===== config.mk =====
export PLATFORM = asap7
export DESIGN_NAME = alu_control_seq
export DESIGN_NICKNAME = d
export VERILOG_FILES = /design/src/rtl/alu_ctrl_pkg.sv /design/src/rtl/alu_ctrl_decode.sv /design/src/rtl/alu_control_seq.sv
export SDC_FILE = /design/constraint.sdc
export NUM_CORES = 1
export LEC_CHECK = 0
export BUFFER_PORTS_ARGS = -buffer_cell BUFx2_ASAP7_75t_R
export CORE_ASPECT_RATIO = 1.2
export CORE_MARGIN = 2.5
export CORE_UTILIZATION = 51
export CORNER = TC
export DETAILED_ROUTE_END_ITERATION = 8
export PLACE_DENSITY = 0.8
export SYNTH_ARGS = -nofsm -noshare
export SYNTH_HDL_FRONTEND = slang
export SYNTH_HIERARCHICAL = 1
export SYNTH_MINIMUM_KEEP_SIZE = 0
export SYNTH_SLANG_ARGS = --single-unit
export TNS_END_PERCENT = 10

===== constraint.sdc =====
# times in ps, capacitances in fF
create_clock -name Clk -period 360 [get_ports Clk]
set_input_delay 18 -clock Clk [delete_from_list [all_inputs] [get_ports Clk]]
set_output_delay 18 -clock Clk [all_outputs]
set_load 3 [all_outputs]

===== src/rtl/alu_ctrl_pkg.sv =====
// rtl/alu_ctrl_pkg.sv - ALU control encodings, FSM states and multi-cycle helper
package alu_ctrl_pkg;

  typedef logic [3:0] ctrl_t;

  localparam logic [3:0] OP_ADD   = 4'd0;
  localparam logic [3:0] OP_SUB   = 4'd1;
  localparam logic [3:0] OP_RTYPE = 4'd2;
  localparam logic [3:0] OP_MUL   = 4'd3;
  localparam logic [3:0] OP_AND   = 4'd4;
  localparam logic [3:0] OP_OR    = 4'd5;
  localparam logic [3:0] OP_XOR   = 4'd6;
  localparam logic [3:0] OP_SLT   = 4'd7;
  localparam logic [3:0] OP_SLE   = 4'd8;
  localparam logic [3:0] OP_SLL   = 4'd9;
  localparam logic [3:0] OP_SRL   = 4'd10;

  localparam logic [5:0] F_ADD = 6'h20;
  localparam logic [5:0] F_MUL = 6'h02;
  localparam logic [5:0] F_AND = 6'h24;
  localparam logic [5:0] F_OR  = 6'h25;
  localparam logic [5:0] F_XOR = 6'h26;
  localparam logic [5:0] F_SLL = 6'h00;
  localparam logic [5:0] F_SUB = 6'h22;
  localparam logic [5:0] F_SLT = 6'h2A;
  localparam logic [5:0] F_NOR = 6'h27;
  localparam logic [5:0] F_DIV = 6'h1A;
  localparam logic [5:0] F_SRA = 6'h03;

  localparam ctrl_t C_AND = 4'd0;
  localparam ctrl_t C_OR  = 4'd1;
  localparam ctrl_t C_ADD = 4'd2;
  localparam ctrl_t C_MUL = 4'd3;
  localparam ctrl_t C_XOR = 4'd4;
  localparam ctrl_t C_SLL = 4'd5;
  localparam ctrl_t C_SUB = 4'd6;
  localparam ctrl_t C_SLT = 4'd7;
  localparam ctrl_t C_SRL = 4'd8;
  localparam ctrl_t C_SLE = 4'd9;
  localparam ctrl_t C_DIV = 4'd10;
  localparam ctrl_t C_SRA = 4'd11;
  localparam ctrl_t C_NOR = 4'd12;

  typedef enum logic [1:0] {S_IDLE, S_BUSY, S_HOLD} state_t;

  function automatic logic is_multi(input ctrl_t code);
    return (code == C_MUL) || (code == C_DIV);
  endfunction

endpackage


===== src/rtl/alu_ctrl_decode.sv =====
// rtl/alu_ctrl_decode.sv - combinational ALUOp/Funct to ALUControl decoder
module alu_ctrl_decode
  import alu_ctrl_pkg::*;
#(
  parameter int ALUOP_W = 4,
  parameter int EXT_OPS = 1
) (
  input  logic [ALUOP_W-1:0] ALUOp,
  input  logic [5:0]         Funct,
  output ctrl_t              code,
  output logic               illegal
);

  always_comb begin
    code    = C_AND;
    illegal = 1'b0;
    case (ALUOp)
      ALUOP_W'(OP_ADD): code = C_ADD;
      ALUOP_W'(OP_SUB): code = C_SUB;
      ALUOP_W'(OP_MUL): code = C_MUL;
      ALUOP_W'(OP_AND): code = C_AND;
      ALUOP_W'(OP_OR):  code = C_OR;
      ALUOP_W'(OP_XOR): code = C_XOR;
      ALUOP_W'(OP_SLT): code = C_SLT;
      ALUOP_W'(OP_SLE): code = C_SLE;
      ALUOP_W'(OP_SLL): code = C_SLL;
      ALUOP_W'(OP_SRL): code = C_SRL;
      ALUOP_W'(OP_RTYPE): begin
        case (Funct)
          F_ADD: code = C_ADD;
          F_MUL: code = C_MUL;
          F_AND: code = C_AND;
          F_OR:  code = C_OR;
          F_XOR: code = C_XOR;
          F_SLL: code = C_SLL;
          F_SUB: code = C_SUB;
          F_SLT: code = C_SLT;
          F_NOR: code = C_NOR;
          F_DIV: begin
            code    = (EXT_OPS != 0) ? C_DIV : C_AND;
            illegal = (EXT_OPS == 0);
          end
          F_SRA: begin
            code    = (EXT_OPS != 0) ? C_SRA : C_AND;
            illegal = (EXT_OPS == 0);
          end
          default: illegal = 1'b1;
        endcase
      end
      default: illegal = 1'b1;
    endcase
  end

endmodule


===== src/rtl/alu_control_seq.sv =====
// rtl/alu_control_seq.sv - registered ALU control with multi-cycle hold and valid/ready handshake
module alu_control_seq
  import alu_ctrl_pkg::*;
#(
  parameter int ALUOP_W    = 4,
  parameter int CTRL_W     = 4,
  parameter int MUL_CYCLES = 3,
  parameter int DIV_CYCLES = 8,
  parameter int EXT_OPS    = 1
) (
  input  logic               Clk,
  input  logic               Rst,
  input  logic               flush,
  input  logic               in_valid,
  output logic               in_ready,
  input  logic [ALUOP_W-1:0] ALUOp,
  input  logic [5:0]         Funct,
  output logic               out_valid,
  input  logic               out_ready,
  output logic [CTRL_W-1:0]  ALUControl,
  output logic               illegal,
  output logic               busy
);

  state_t     state, state_n;
  logic [3:0] cnt, cnt_n;
  ctrl_t      code_q, code_n;
  logic       ill_q, ill_n;
  ctrl_t      dec_code;
  logic       dec_ill;
  logic       load;
  logic       go_busy;
  logic [3:0] load_cnt;

  alu_ctrl_decode #(.ALUOP_W(ALUOP_W), .EXT_OPS(EXT_OPS)) u_decode (
    .ALUOp   (ALUOp),
    .Funct   (Funct),
    .code    (dec_code),
    .illegal (dec_ill)
  );

  always_ff @(posedge Clk or negedge Rst) begin
    if (!Rst) begin
      state  <= S_IDLE;
      cnt    <= 4'd0;
      code_q <= C_AND;
      ill_q  <= 1'b0;
    end else begin
      state  <= state_n;
      cnt    <= cnt_n;
      code_q <= code_n;
      ill_q  <= ill_n;
    end
  end

  // A one-cycle multi op behaves exactly like a single-cycle op.
  always_comb begin
    go_busy  = 1'b0;
    load_cnt = 4'd0;
    if (!dec_ill && is_multi(dec_code)) begin
      if (dec_code == C_MUL) begin
        go_busy  = (MUL_CYCLES > 1);
        load_cnt = 4'(MUL_CYCLES - 2);
      end else begin
        go_busy  = (DIV_CYCLES > 1);
        load_cnt = 4'(DIV_CYCLES - 2);
      end
    end
  end

  always_comb begin
    state_n  = state;
    cnt_n    = cnt;
    code_n   = code_q;
    ill_n    = ill_q;
    in_ready = Rst && !flush && ((state == S_IDLE) || ((state == S_HOLD) && out_ready));
    load     = in_valid && in_ready;
    if (flush) begin
      state_n = S_IDLE;
      cnt_n   = 4'd0;
      code_n  = C_AND;
      ill_n   = 1'b0;
    end else begin
      case (state)
        S_BUSY: begin
          if (cnt == 4'd0) state_n = S_HOLD;
          else             cnt_n   = cnt - 4'd1;
        end
        default: begin
          if (load) begin
            code_n  = dec_code;
            ill_n   = dec_ill;
            state_n = go_busy ? S_BUSY : S_HOLD;
            cnt_n   = go_busy ? load_cnt : 4'd0;
          end else if ((state == S_HOLD) && out_ready) begin
            state_n = S_IDLE;
          end
        end
      endcase
    end
  end

  assign out_valid  = (state == S_HOLD);
  assign busy       = (state == S_BUSY);
  assign illegal    = ill_q;
  assign ALUControl = CTRL_W'(code_q);

endmodule


After elaboration in Yosys (flattened, before gate mapping)
Cells that the tools add are included.
{"block": "classes", "addsub": 1, "n_eq_ne": 27, "n_mux": 24, "n_reduce_logical": 21}
{"op": "case mux 4 bit (10 select lines)", "count": 2}
{"op": "equality test 6 bit, second input constant", "count": 7}
{"op": "two-way mux 4 bit", "count": 8}
{"op": "equality test 4 x 3 -> 1 bit, second input constant", "count": 4}
{"op": "equality test 4 bit, second input constant", "count": 4}
{"op": "equality test 4 x 2 -> 1 bit, second input constant", "count": 3}
{"op": "equality test 6 x 2 -> 1 bit, second input constant", "count": 2}
{"op": "two-way mux 2 bit", "count": 6}
{"op": "OR reduction 11 bit", "count": 1}
{"op": "OR reduction 10 bit", "count": 1}
{"op": "logical NOT 4 bit", "count": 2}
{"op": "equality test 6 x 5 -> 1 bit, second input constant", "count": 1}
{"op": "logical NOT 6 bit", "count": 1}
{"op": "two-way mux 3 bit", "count": 2}
{"op": "AND reduction 2 bit", "count": 3}
{"op": "logical AND 1 bit", "count": 5}
{"op": "two-way mux 1 bit", "count": 5}
{"op": "equality test 4 x 1 -> 1 bit, second input constant", "count": 1}
{"op": "nonzero test 4 bit", "count": 1}
{"op": "subtractor 4 x 1 -> 4 bit, second input constant", "count": 1}
{"op": "inequality test 3 x 2 -> 1 bit, second input constant", "count": 1}
{"op": "inequality test 3 bit, second input constant", "count": 1}
{"op": "nonzero test 3 bit", "count": 1}
{"op": "equality test 2 x 1 -> 1 bit, second input constant", "count": 1}
{"op": "7 further kinds", "count": 9}
{"block": "word_totals", "regBits": 11, "output_inout_bits": 8, "wordCells": 77}

Longest topological paths before layout
Gate-level depths: netlist of the first run.
{"block": "depth", "ltp_word": 11, "ltp_mapped": 10, "ltp_nobuf": 9}

Cells and area by module
Netlist of the first run, hierarchy kept.
{"module": "alu_control_seq", "n_inst": 1, "cells_per_inst": 77, "area_each_um2": 10.089, "seq_area_each_um2": 4.170}
{"module": "alu_ctrl_decode", "n_inst": 1, "cells_per_inst": 60, "area_each_um2": 5.759, "seq_area_each_um2": 0.000}

Least setup slack after synthesis of the first run
OpenSTA, ideal clock, no wires.
{"block": "synth_path", "kind": "in2reg", "from": "in Funct[2]", "to": "reg state[1]", "setup_time_ps": 8.3, "arrival_ps": 270.5, "required_ps": 351.7, "slack_ps": 81.2, "cell_stages": 9, "n_path_buf": 1, "cell_sequence": "BUFx3 > XOR2x2 > OR4x1 > AOI211x1 > OA21x2 > XNOR2x2 > OR5x1 > AO21x1 > AND4x1"}
{"block": "synth_between", "elab_chain_len": 11, "word_cells_on_any_way": 26, "classes_between": "eq/ne: 12; mux: 9; reduce/logical: 5"}
{"item": "start: declaration", "line_no": "alu_control_seq.sv:17", "text": "input logic [5:0] Funct,"}
{"item": "equality test 6 x 2 -> 1 bit (tied with other cells)", "line_no": "alu_ctrl_decode.sv:29", "text": "case (Funct)"}
{"item": "case mux 4 bit (10 select lines) *", "line_no": "alu_ctrl_decode.sv:29"}
{"item": "case mux 4 bit (10 select lines) *", "line_no": "alu_ctrl_decode.sv:17", "text": "case (ALUOp)"}
{"item": "via dec_code[3]", "line_no": "alu_control_seq.sv:29", "text": "ctrl_t dec_code;"}
{"item": "equality test 4 x 2 -> 1 bit or equality test 4 bit (tied branches)", "line_no": "alu_ctrl_pkg.sv:47", "text": "return (code == C_MUL) || (code == C_DIV);"}
{"item": "logical OR 1 bit *", "line_no": "alu_ctrl_pkg.sv:47"}
{"item": "logical AND 1 bit *", "line_no": "alu_control_seq.sv:60", "text": "if (!dec_ill && is_multi(dec_code)) begin"}
{"item": "two-way mux 1 bit *", "line_no": "alu_control_seq.sv:60"}
{"item": "two-way mux 2 bit *", "line_no": "alu_control_seq.sv:93", "text": "state_n = go_busy ? S_BUSY : S_HOLD;"}
{"item": "two-way mux 2 bit *", "line_no": "alu_control_seq.sv:90", "text": "if (load) begin"}
{"item": "two-way mux 2 bit *", "line_no": "alu_control_seq.sv:84", "text": "case (state)"}
{"item": "two-way mux 2 bit *", "line_no": "alu_control_seq.sv:78", "text": "if (flush) begin"}
{"item": "end signal: assignment", "line_no": "alu_control_seq.sv:49", "text": "state <= state_n;"}
{"item": "end: declaration", "line_no": "alu_control_seq.sv:25", "text": "state_t state, state_n;"}
The timed path passes the listed nets; every way through them passes the cells marked *.
A chain may end at the register's enable or synchronous reset.

Final worst setup path of the first run
{"block": "layout_path", "from": "reg state[0]", "to": "reg state[0]"}
{"block": "layout_between", "elab_chain_len": 8, "word_cells_on_any_way": 13, "classes_between": "eq/ne: 3; mux: 3; reduce/logical: 7"}
{"item": "equality test 2 bit", "line_no": "alu_control_seq.sv:76, alu_control_seq.sv:95"}
{"item": "logical AND 1 bit", "line_no": "alu_control_seq.sv:76, alu_control_seq.sv:95"}
{"item": "logical OR 1 bit", "line_no": "alu_control_seq.sv:76", "text": "in_ready = Rst && !flush && ((state == S_IDLE) || ((state == S_HOLD) && out_ready));"}
{"item": "logical AND 1 bit", "line_no": "alu_control_seq.sv:76"}
{"item": "logical AND 1 bit", "line_no": "alu_control_seq.sv:77", "text": "load = in_valid && in_ready;"}
{"item": "two-way mux 2 bit", "line_no": "alu_control_seq.sv:90"}
{"item": "two-way mux 2 bit", "line_no": "alu_control_seq.sv:84"}
{"item": "two-way mux 2 bit", "line_no": "alu_control_seq.sv:78"}
Several ways; a longest one is shown, not always the timed one.

==> results.sh, run 1 <==
export IMPL_worst_pin_slew_ps=72.9
export IMPL_wl_m4_um=31
export IMPL_clock_skew_ps=3.08
export IMPL_swShare=0.401
export IMPL_maxCapViolCount=0
export IMPL_firstDrtPassIters=2
export IMPL_routed_via_density=6.47
export IMPL_p_int_mw=0.0444
export IMPL_num_antenna_cells=0
export IMPL_min_period_over_period=0.743
export IMPL_slowest_delay_ps=88
export IMPL_post_cts_resized=0
export IMPL_p_comb_frac=0.380
export IMPL_die_y_um=11.1
export IMPL_rsz0062_at_grt="no"
export IMPL_synth_top_area_share=0.263
export IMPL_num_vias=1345
export IMPL_gp_congestion=0.473
export IMPL_switchingPower_mw=0.0297
export IMPL_relSlewSlack=0.772
export IMPL_rows=21
export IMPL_dpl_instance_area_um2=18.1
export IMPL_clockBufferDepth=2
export IMPL_syn_cell_area_um2=15.8
export IMPL_cp_arrival_ps=293
export IMPL_cp_required_ps=385
export IMPL_synth_area_leader_cell="DFFASRHQNx1"
export IMPL_p_leak_nw=13.4
export IMPL_seq_area_frac_synth=0.263
export IMPL_ant_nets=0
export IMPL_wl_m3_um=165
export IMPL_fin_tns_setup_ps=0
export IMPL_cts_clk_slew_worst_paths_ps=22
export IMPL_status="completed"
export IMPL_drt_iter0_drc=28
export IMPL_ir_worst_vdd_mv=1.88
export IMPL_synth_async_reset_ratio=1.00
export IMPL_synth_warnings=33
export IMPL_crit_fanout=10
export IMPL_htree_levels=1
export IMPL_grt_pass1_vias=1277
export IMPL_slew_violations=0
export IMPL_die_area_um2=112
export IMPL_grt_start_max_net_pins=12
export IMPL_critPathKind="register to register"
export IMPL_synth_flop_cell="DFFASRHQNx1"
export IMPL_start_util=0.557
export IMPL_fp_dieW_um=10.1
export IMPL_synth_seq_cells=11
export IMPL_root_buffer="BUFx2"
export IMPL_synthToLayoutAreaGrowth_pct=16.7
export IMPL_syn_inst=137
export IMPL_hold_viol=0
export IMPL_cts_tree="built"
export IMPL_setup_viol=0
export IMPL_fin_crit_ps=267
export IMPL_grt_use_total=0.0358
export IMPL_routed_wl_um=333
export IMPL_wl_m2_um=117
export IMPL_clkPwrFrac=0.312
export IMPL_ys_top_cells_by_area="DFFASRHQNx1 (26%), AO21x1 (8.3%), OR4x1 (7.1%)"
export IMPL_drive_above_1_share=0.289
export IMPL_grt_first_pass_wirelength_um=543
export IMPL_fin_ws_ps=92.5
export IMPL_ios=23
export IMPL_start_kind="register"
export IMPL_hold_path_class="input port to register"
export IMPL_wl_per_cell_um=1.60
export IMPL_synth_area_per_cell_um2=0.116
export IMPL_core_area_um2=28.5
export IMPL_stdcell_count=208
export IMPL_post_cts_setup_buffers=0
export IMPL_pwr_share_seq=0.308
export IMPL_place_inst=202
export IMPL_power_density_nw_per_um2=4010
export IMPL_yosys_top_cells_count="INVx1 (22), AO21x1 (15), DFFASRHQNx1 (11), OR4x1 (11), NAND2x1 (9)"
export IMPL_gr_total_overflow=0
export IMPL_clkSinkCount=11
export IMPL_cpMaxStageDelayCell="DFFASRHQNx1"
export IMPL_yosysUniqueCellTypes=28
export IMPL_pre_cts_ws_ps=62.4
export IMPL_synth_most_common_cell="INVx1"
export IMPL_port_buffers=22
export IMPL_cts_buffers=3
export IMPL_critPathCaptureType="register"
export IMPL_path_cells="OAI21x1 > OR3x1 > OR5x1 > NAND2x1"
export IMPL_clock_latency_ps=40
export IMPL_dp_hpwl_um=276
export IMPL_design_area_um2=18.5
export IMPL_nNetsFinal=182
export IMPL_drc=0
export IMPL_fmax_mhz=3740
## layout make-up
cell class,count,area (um2)
timing repair buffer,24,1.75
inverter,24,1.08
tie,11,0.481
tap,42,1.22
sequential,11,4.17
multi-input combinational,92,9.49
fill,188,9.99
clock buffer,4,0.292
## sequential cells by signal, indices dropped and copies added, names as in the netlist
register and flops:
cnt 4, state 2, ALUControl 4, illegal 1
## through the flow
stage          hold WS [ps]   util  power (mW)
2_1_floorplan         -3.16      -      0.0460
3_3_place_gp           24.9  0.634      0.0507
3_5_place_dp           25.3  0.634      0.0512
6_report               9.66  0.649      0.0741
4_1_cts                8.32  0.649      0.0745
5_1_grt                10.4  0.649      0.0769
## power by group through the flow
stage                     clock network [mW]  registers [mW]  logic (mW)
after floorplan                            0          0.0228      0.0232
after global placement                     0          0.0234      0.0273
after detailed placement                   0          0.0234      0.0277
after CTS                             0.0235          0.0228      0.0282
after global routing                  0.0245          0.0229      0.0296
final                                 0.0231          0.0228      0.0282
## worst max-delay path, delay by kind of cell, from the launching register on
family,cells,cell delay (ps)
AOI/OAI and AO/OA,1,33
DFF,1,88
and+or+nand+nor,3,130
## logic make-up after synthesis
group	after synthesis	synth area share
simple gates	52	0.322
compound gates	38	0.257
buf+inv	33	0.135
flops	11	0.263
xor+xnor	2	0.0202
other cells	1	0.00276
## final timing paths
path / start / slack (ps) / depth (start not counted) / to
setup / recovery: state[0] / 93 / 4 / state[0]
hold / removal: flush / 10 / 3 / cnt[3]
setup reg to reg: state[0] / 93 / 4 / state[0]
hold reg to reg: cnt[3] / 66 / 2 / cnt[3]
max in group asynchronous: Rst / 328 / 3 / ALUControl[2]
min in group asynchronous: Rst / 12 / 3 / state[0]
## routing by layer
| layer | vias to the layer above | part of all wire | GRT usage |
|---|---|---|---|
| M7 | - | 0 | 0 |
| M6 | 0 | 0 | 0 |
| M5 | 0 | 0.054 | 0.0144 |
| M4 | 14 | 0.093 | 0.0198 |
| M3 | 65 | 0.50 | 0.0717 |
| M2 | 731 | 0.35 | 0.0687 |
| M1 | 535 | - | - |
## layout by cell type (no fill, tap or decap), types with 2 or more instances in the layout
| cell | Yosys | final |
|---|---|---|
| AND3x1 | 5 | 5 |
| NAND2x1 | 9 | 9 |
| AOI211x1 | 2 | 2 |
| DFFASRHQNx1 | 11 | 11 |
| BUFx2 | 1 | 28 |
| AND2x2 | 4 | 4 |
| AND4x1 | 8 | 8 |
| INVx1 | 22 | 22 |
| OA211x2 | 5 | 5 |
| AO21x1 | 15 | 15 |
| OA21x2 | 5 | 5 |
| OR3x1 | 4 | 4 |
| NOR3x1 | 2 | 2 |
| TIEHIx1 | 1 | 11 |
| OR2x2 | 2 | 2 |
| AO32x1 | 5 | 5 |
| INVx2 | 2 | 2 |
| OR5x1 | 2 | 2 |
| OAI21x1 | 2 | 2 |
| AOI21x1 | 3 | 3 |
| OR4x1 | 11 | 11 |
| NOR2x1 | 4 | 4 |
## timing repair
| action | CTS | global route |
|---|---|---|
| hold buffers | 2 | 0 |
| hold endpoints to repair | 11 | 0 |
| endpoints found under the setup margin | 0 | 0 |
No activity file was read; power rests on OpenSTA's default activity.
==> run 2, diff against run 1 <==
--- a/config.mk
+++ b/config.mk
@@ -5,13 +5,14 @@
 export SDC_FILE = /design/constraint.sdc
 export NUM_CORES = 1
 export LEC_CHECK = 0
+export ABC_AREA = 1
 export BUFFER_PORTS_ARGS = -buffer_cell BUFx2_ASAP7_75t_R
 export CORE_ASPECT_RATIO = 1.2
 export CORE_MARGIN = 2.5
 export CORE_UTILIZATION = 51
 export CORNER = TC
 export DETAILED_ROUTE_END_ITERATION = 8
-export PLACE_DENSITY = 0.8
+export PLACE_DENSITY = 0.82
 export SYNTH_ARGS = -nofsm -noshare
 export SYNTH_HDL_FRONTEND = slang
 export SYNTH_HIERARCHICAL = 1
==> constraint.sdc (replaced) <==
# times in ps, capacitances in fF
create_clock -name Clk -period 245 [get_ports Clk]
set_input_delay 12.25 -clock Clk [delete_from_list [all_inputs] [get_ports Clk]]
set_output_delay 12.25 -clock Clk [all_outputs]
set_load 3 [all_outputs]
==> results.sh, run 2 <==
export IMPL_fmax_mhz=4300
export IMPL_ant_nets=0
export IMPL_hold_path_class="input port to register"
export IMPL_rsz0062_at_grt="no"
export IMPL_yosysUniqueCellTypes=24
export IMPL_syn_cell_area_um2=18.9
export IMPL_grt_pass1_vias=1523
export IMPL_nNetsFinal=252
export IMPL_timing_hold_ws_ps=0.441
export IMPL_routed_wl_um=375
export IMPL_cp_arrival_ps=254
export IMPL_min_period_over_period=0.950
export IMPL_worst_pin_slew_ps=61.7
export IMPL_synth_warnings=33
export IMPL_nFillCells=174
export IMPL_cpMaxStageDelayCell="DFFASRHQNx1"
export IMPL_synth_async_reset_ratio=1.00
export IMPL_routed_via_density=5.27
export IMPL_p_leak_nw=21.1
export IMPL_critPathCaptureType="register"
export IMPL_power_density_nw_per_um2=5390
export IMPL_clock_skew_ps=5.11
export IMPL_setup_viol=0
export IMPL_grt_start_max_net_pins=12
export IMPL_design_area_um2=26.0
export IMPL_dpl_instance_area_um2=25.6
export IMPL_die_area_um2=123
export IMPL_drc=0
export IMPL_critPathKind="register to register"
export IMPL_status="completed"
export IMPL_post_cts_setup_buffers=0
export IMPL_num_antenna_cells=0
export IMPL_cts_buffers=3
export IMPL_ios=23
export IMPL_crit_fanout=5
export IMPL_synth_most_common_cell="INVx1"
export IMPL_synth_area_leader_cell="DFFASRHQNx1"
export IMPL_drive_above_1_share=0.398
export IMPL_final_common_cell="BUFx3"
export IMPL_synth_seq_cells=11
export IMPL_cts_tree="built"
export IMPL_ir_worst_vdd_mv=4.12
export IMPL_synth_area_per_cell_um2=0.118
export IMPL_core_area_um2=34.2
export IMPL_slew_violations=0
export IMPL_seq_area_frac_synth=0.221
export IMPL_yosys_top_cells_count="INVx1 (29), NAND2x1 (22), NOR2x1 (19), OAI21x1 (16), NAND3x1 (12)"
export IMPL_gr_total_overflow=0
export IMPL_final_cell_mix="BUFx3 (38), INVx1 (29), BUFx2 (28)"
export IMPL_grt_use_total=0.0391
export IMPL_clockBufferDepth=2
export IMPL_gp_congestion=0.496
export IMPL_ys_top_cells_by_area="DFFASRHQNx1 (22%), NAND2x1 (10%), NAND3x1 (10%)"
export IMPL_grt_first_pass_wirelength_um=636
export IMPL_crit_path_frequent_cell="OAI21x1"
export IMPL_fin_crit_ps=233
export IMPL_num_vias=1486
export IMPL_dp_hpwl_um=353
export IMPL_relSlewSlack=0.807
export IMPL_htree_levels=1
export IMPL_die_y_um=11.7
export IMPL_cp_required_ps=266
export IMPL_syn_inst=160
export IMPL_start_kind="register"
export IMPL_firstDrtPassIters=2
export IMPL_cts_clk_slew_worst_paths_ps=25
export IMPL_port_buffers=22
export IMPL_start_util=0.551
export IMPL_synth_top_area_share=0.221
export IMPL_root_buffer="BUFx2"
export IMPL_clkSinkCount=11
export IMPL_total_power_mw=0.140
export IMPL_synth_flop_cell="DFFASRHQNx1"
export IMPL_path_cells="NOR2x2 > NOR3x2 > AOI21x1 > BUFx3 > OAI21x1 > OAI21x1"
export IMPL_hold_viol=0
export IMPL_drt_iter0_drc=12
export IMPL_slowest_delay_ps=85
export IMPL_rows=23
export IMPL_synthToLayoutAreaGrowth_pct=37.9
export IMPL_clock_latency_ps=42
export IMPL_fp_dieW_um=10.6
export IMPL_wl_per_cell_um=1.33
export IMPL_maxCapViolCount=0
run 2: what timing repair did:
action | CTS | global route
hold buffers | 2 | 0
endpoints found under the hold margin | 11 | 0
resized for setup | 0 | 0
run 2: layer usage:
metal / routed length [um] / track usage / up-vias
M7: 0 / 0 / -
M6: 0 / 0 / 0
M4: 22 / 0.00819 / 15
M2: 114 / 0.0647 / 775
M3: 218 / 0.0948 / 54
M5: 19 / 0.0183 / 0
M1: - / - / 642
run 2: kinds of logic after synthesis:
kind of cell | share of synthesized area
AOI/OAI and AO/OA | 0.220
and+or+nand+nor | 0.466
DFF | 0.221
buffers and inverters | 0.0913
other | 0.00232
run 2: where the power goes:
part / internal, mW / switching (mW) / total (mW) / leakage (nW)
combinational: 0.0287 / 0.0403 / 0.0691 / 19.2
sequential: 0.0337 / 0.00262 / 0.0363 / 1.59
clock: 0.0165 / 0.0183 / 0.0348 / 0.273
run 2: critical path: cells and delay by family (launching register included):
family | cells | cell delay (ps)
AND/OR/NAND/NOR | 2 | 43
AO/OA/AOI/OAI | 3 | 51
flip-flops | 1 | 85
buffers and inverters | 1 | 30
run 2: final cells by class:
type | instances | area (um2) | area share
clock buffers | 4 | 0.292 | 0.0112
flip-flops and latches | 11 | 4.17 | 0.160
repair buffers | 62 | 5.07 | 0.195
well taps | 46 | 1.34 | 0.0516
multi-input cells | 112 | 12.9 | 0.497
tie cells | 11 | 0.481 | 0.0185
inverters | 36 | 1.72 | 0.0662
run 2: worst paths after layout:
| path | start | endpoint | slack [ps] | cells past startpoint |
|---|---|---|---|---|
| worst max-delay path | state[1] | cnt[0] | 12 | 6 |
| worst min-delay path | in_valid | state[0] | 0.4 | 3 |
| worst max register to register | state[1] | cnt[0] | 12 | 6 |
| worst min register to register | ALUControl[2] | ALUControl[2] | 55 | 1 |
| max in group asynchronous | Rst | cnt[0] | 207 | 4 |
| min in group asynchronous | Rst | cnt[1] | 15 | 4 |
run 2: through the flow:
stage	util	std cells	setup TNS, ps	worst slack [ps]
2_1_floorplan	-	170	0	1.69
3_3_place_gp	0.747	276	-101	-23.6
3_5_place_dp	0.747	276	-135	-34.9
4_1_cts	0.760	282	0	11.1
5_1_grt	0.760	282	0	3.53
6_report	0.760	282	0	12.3
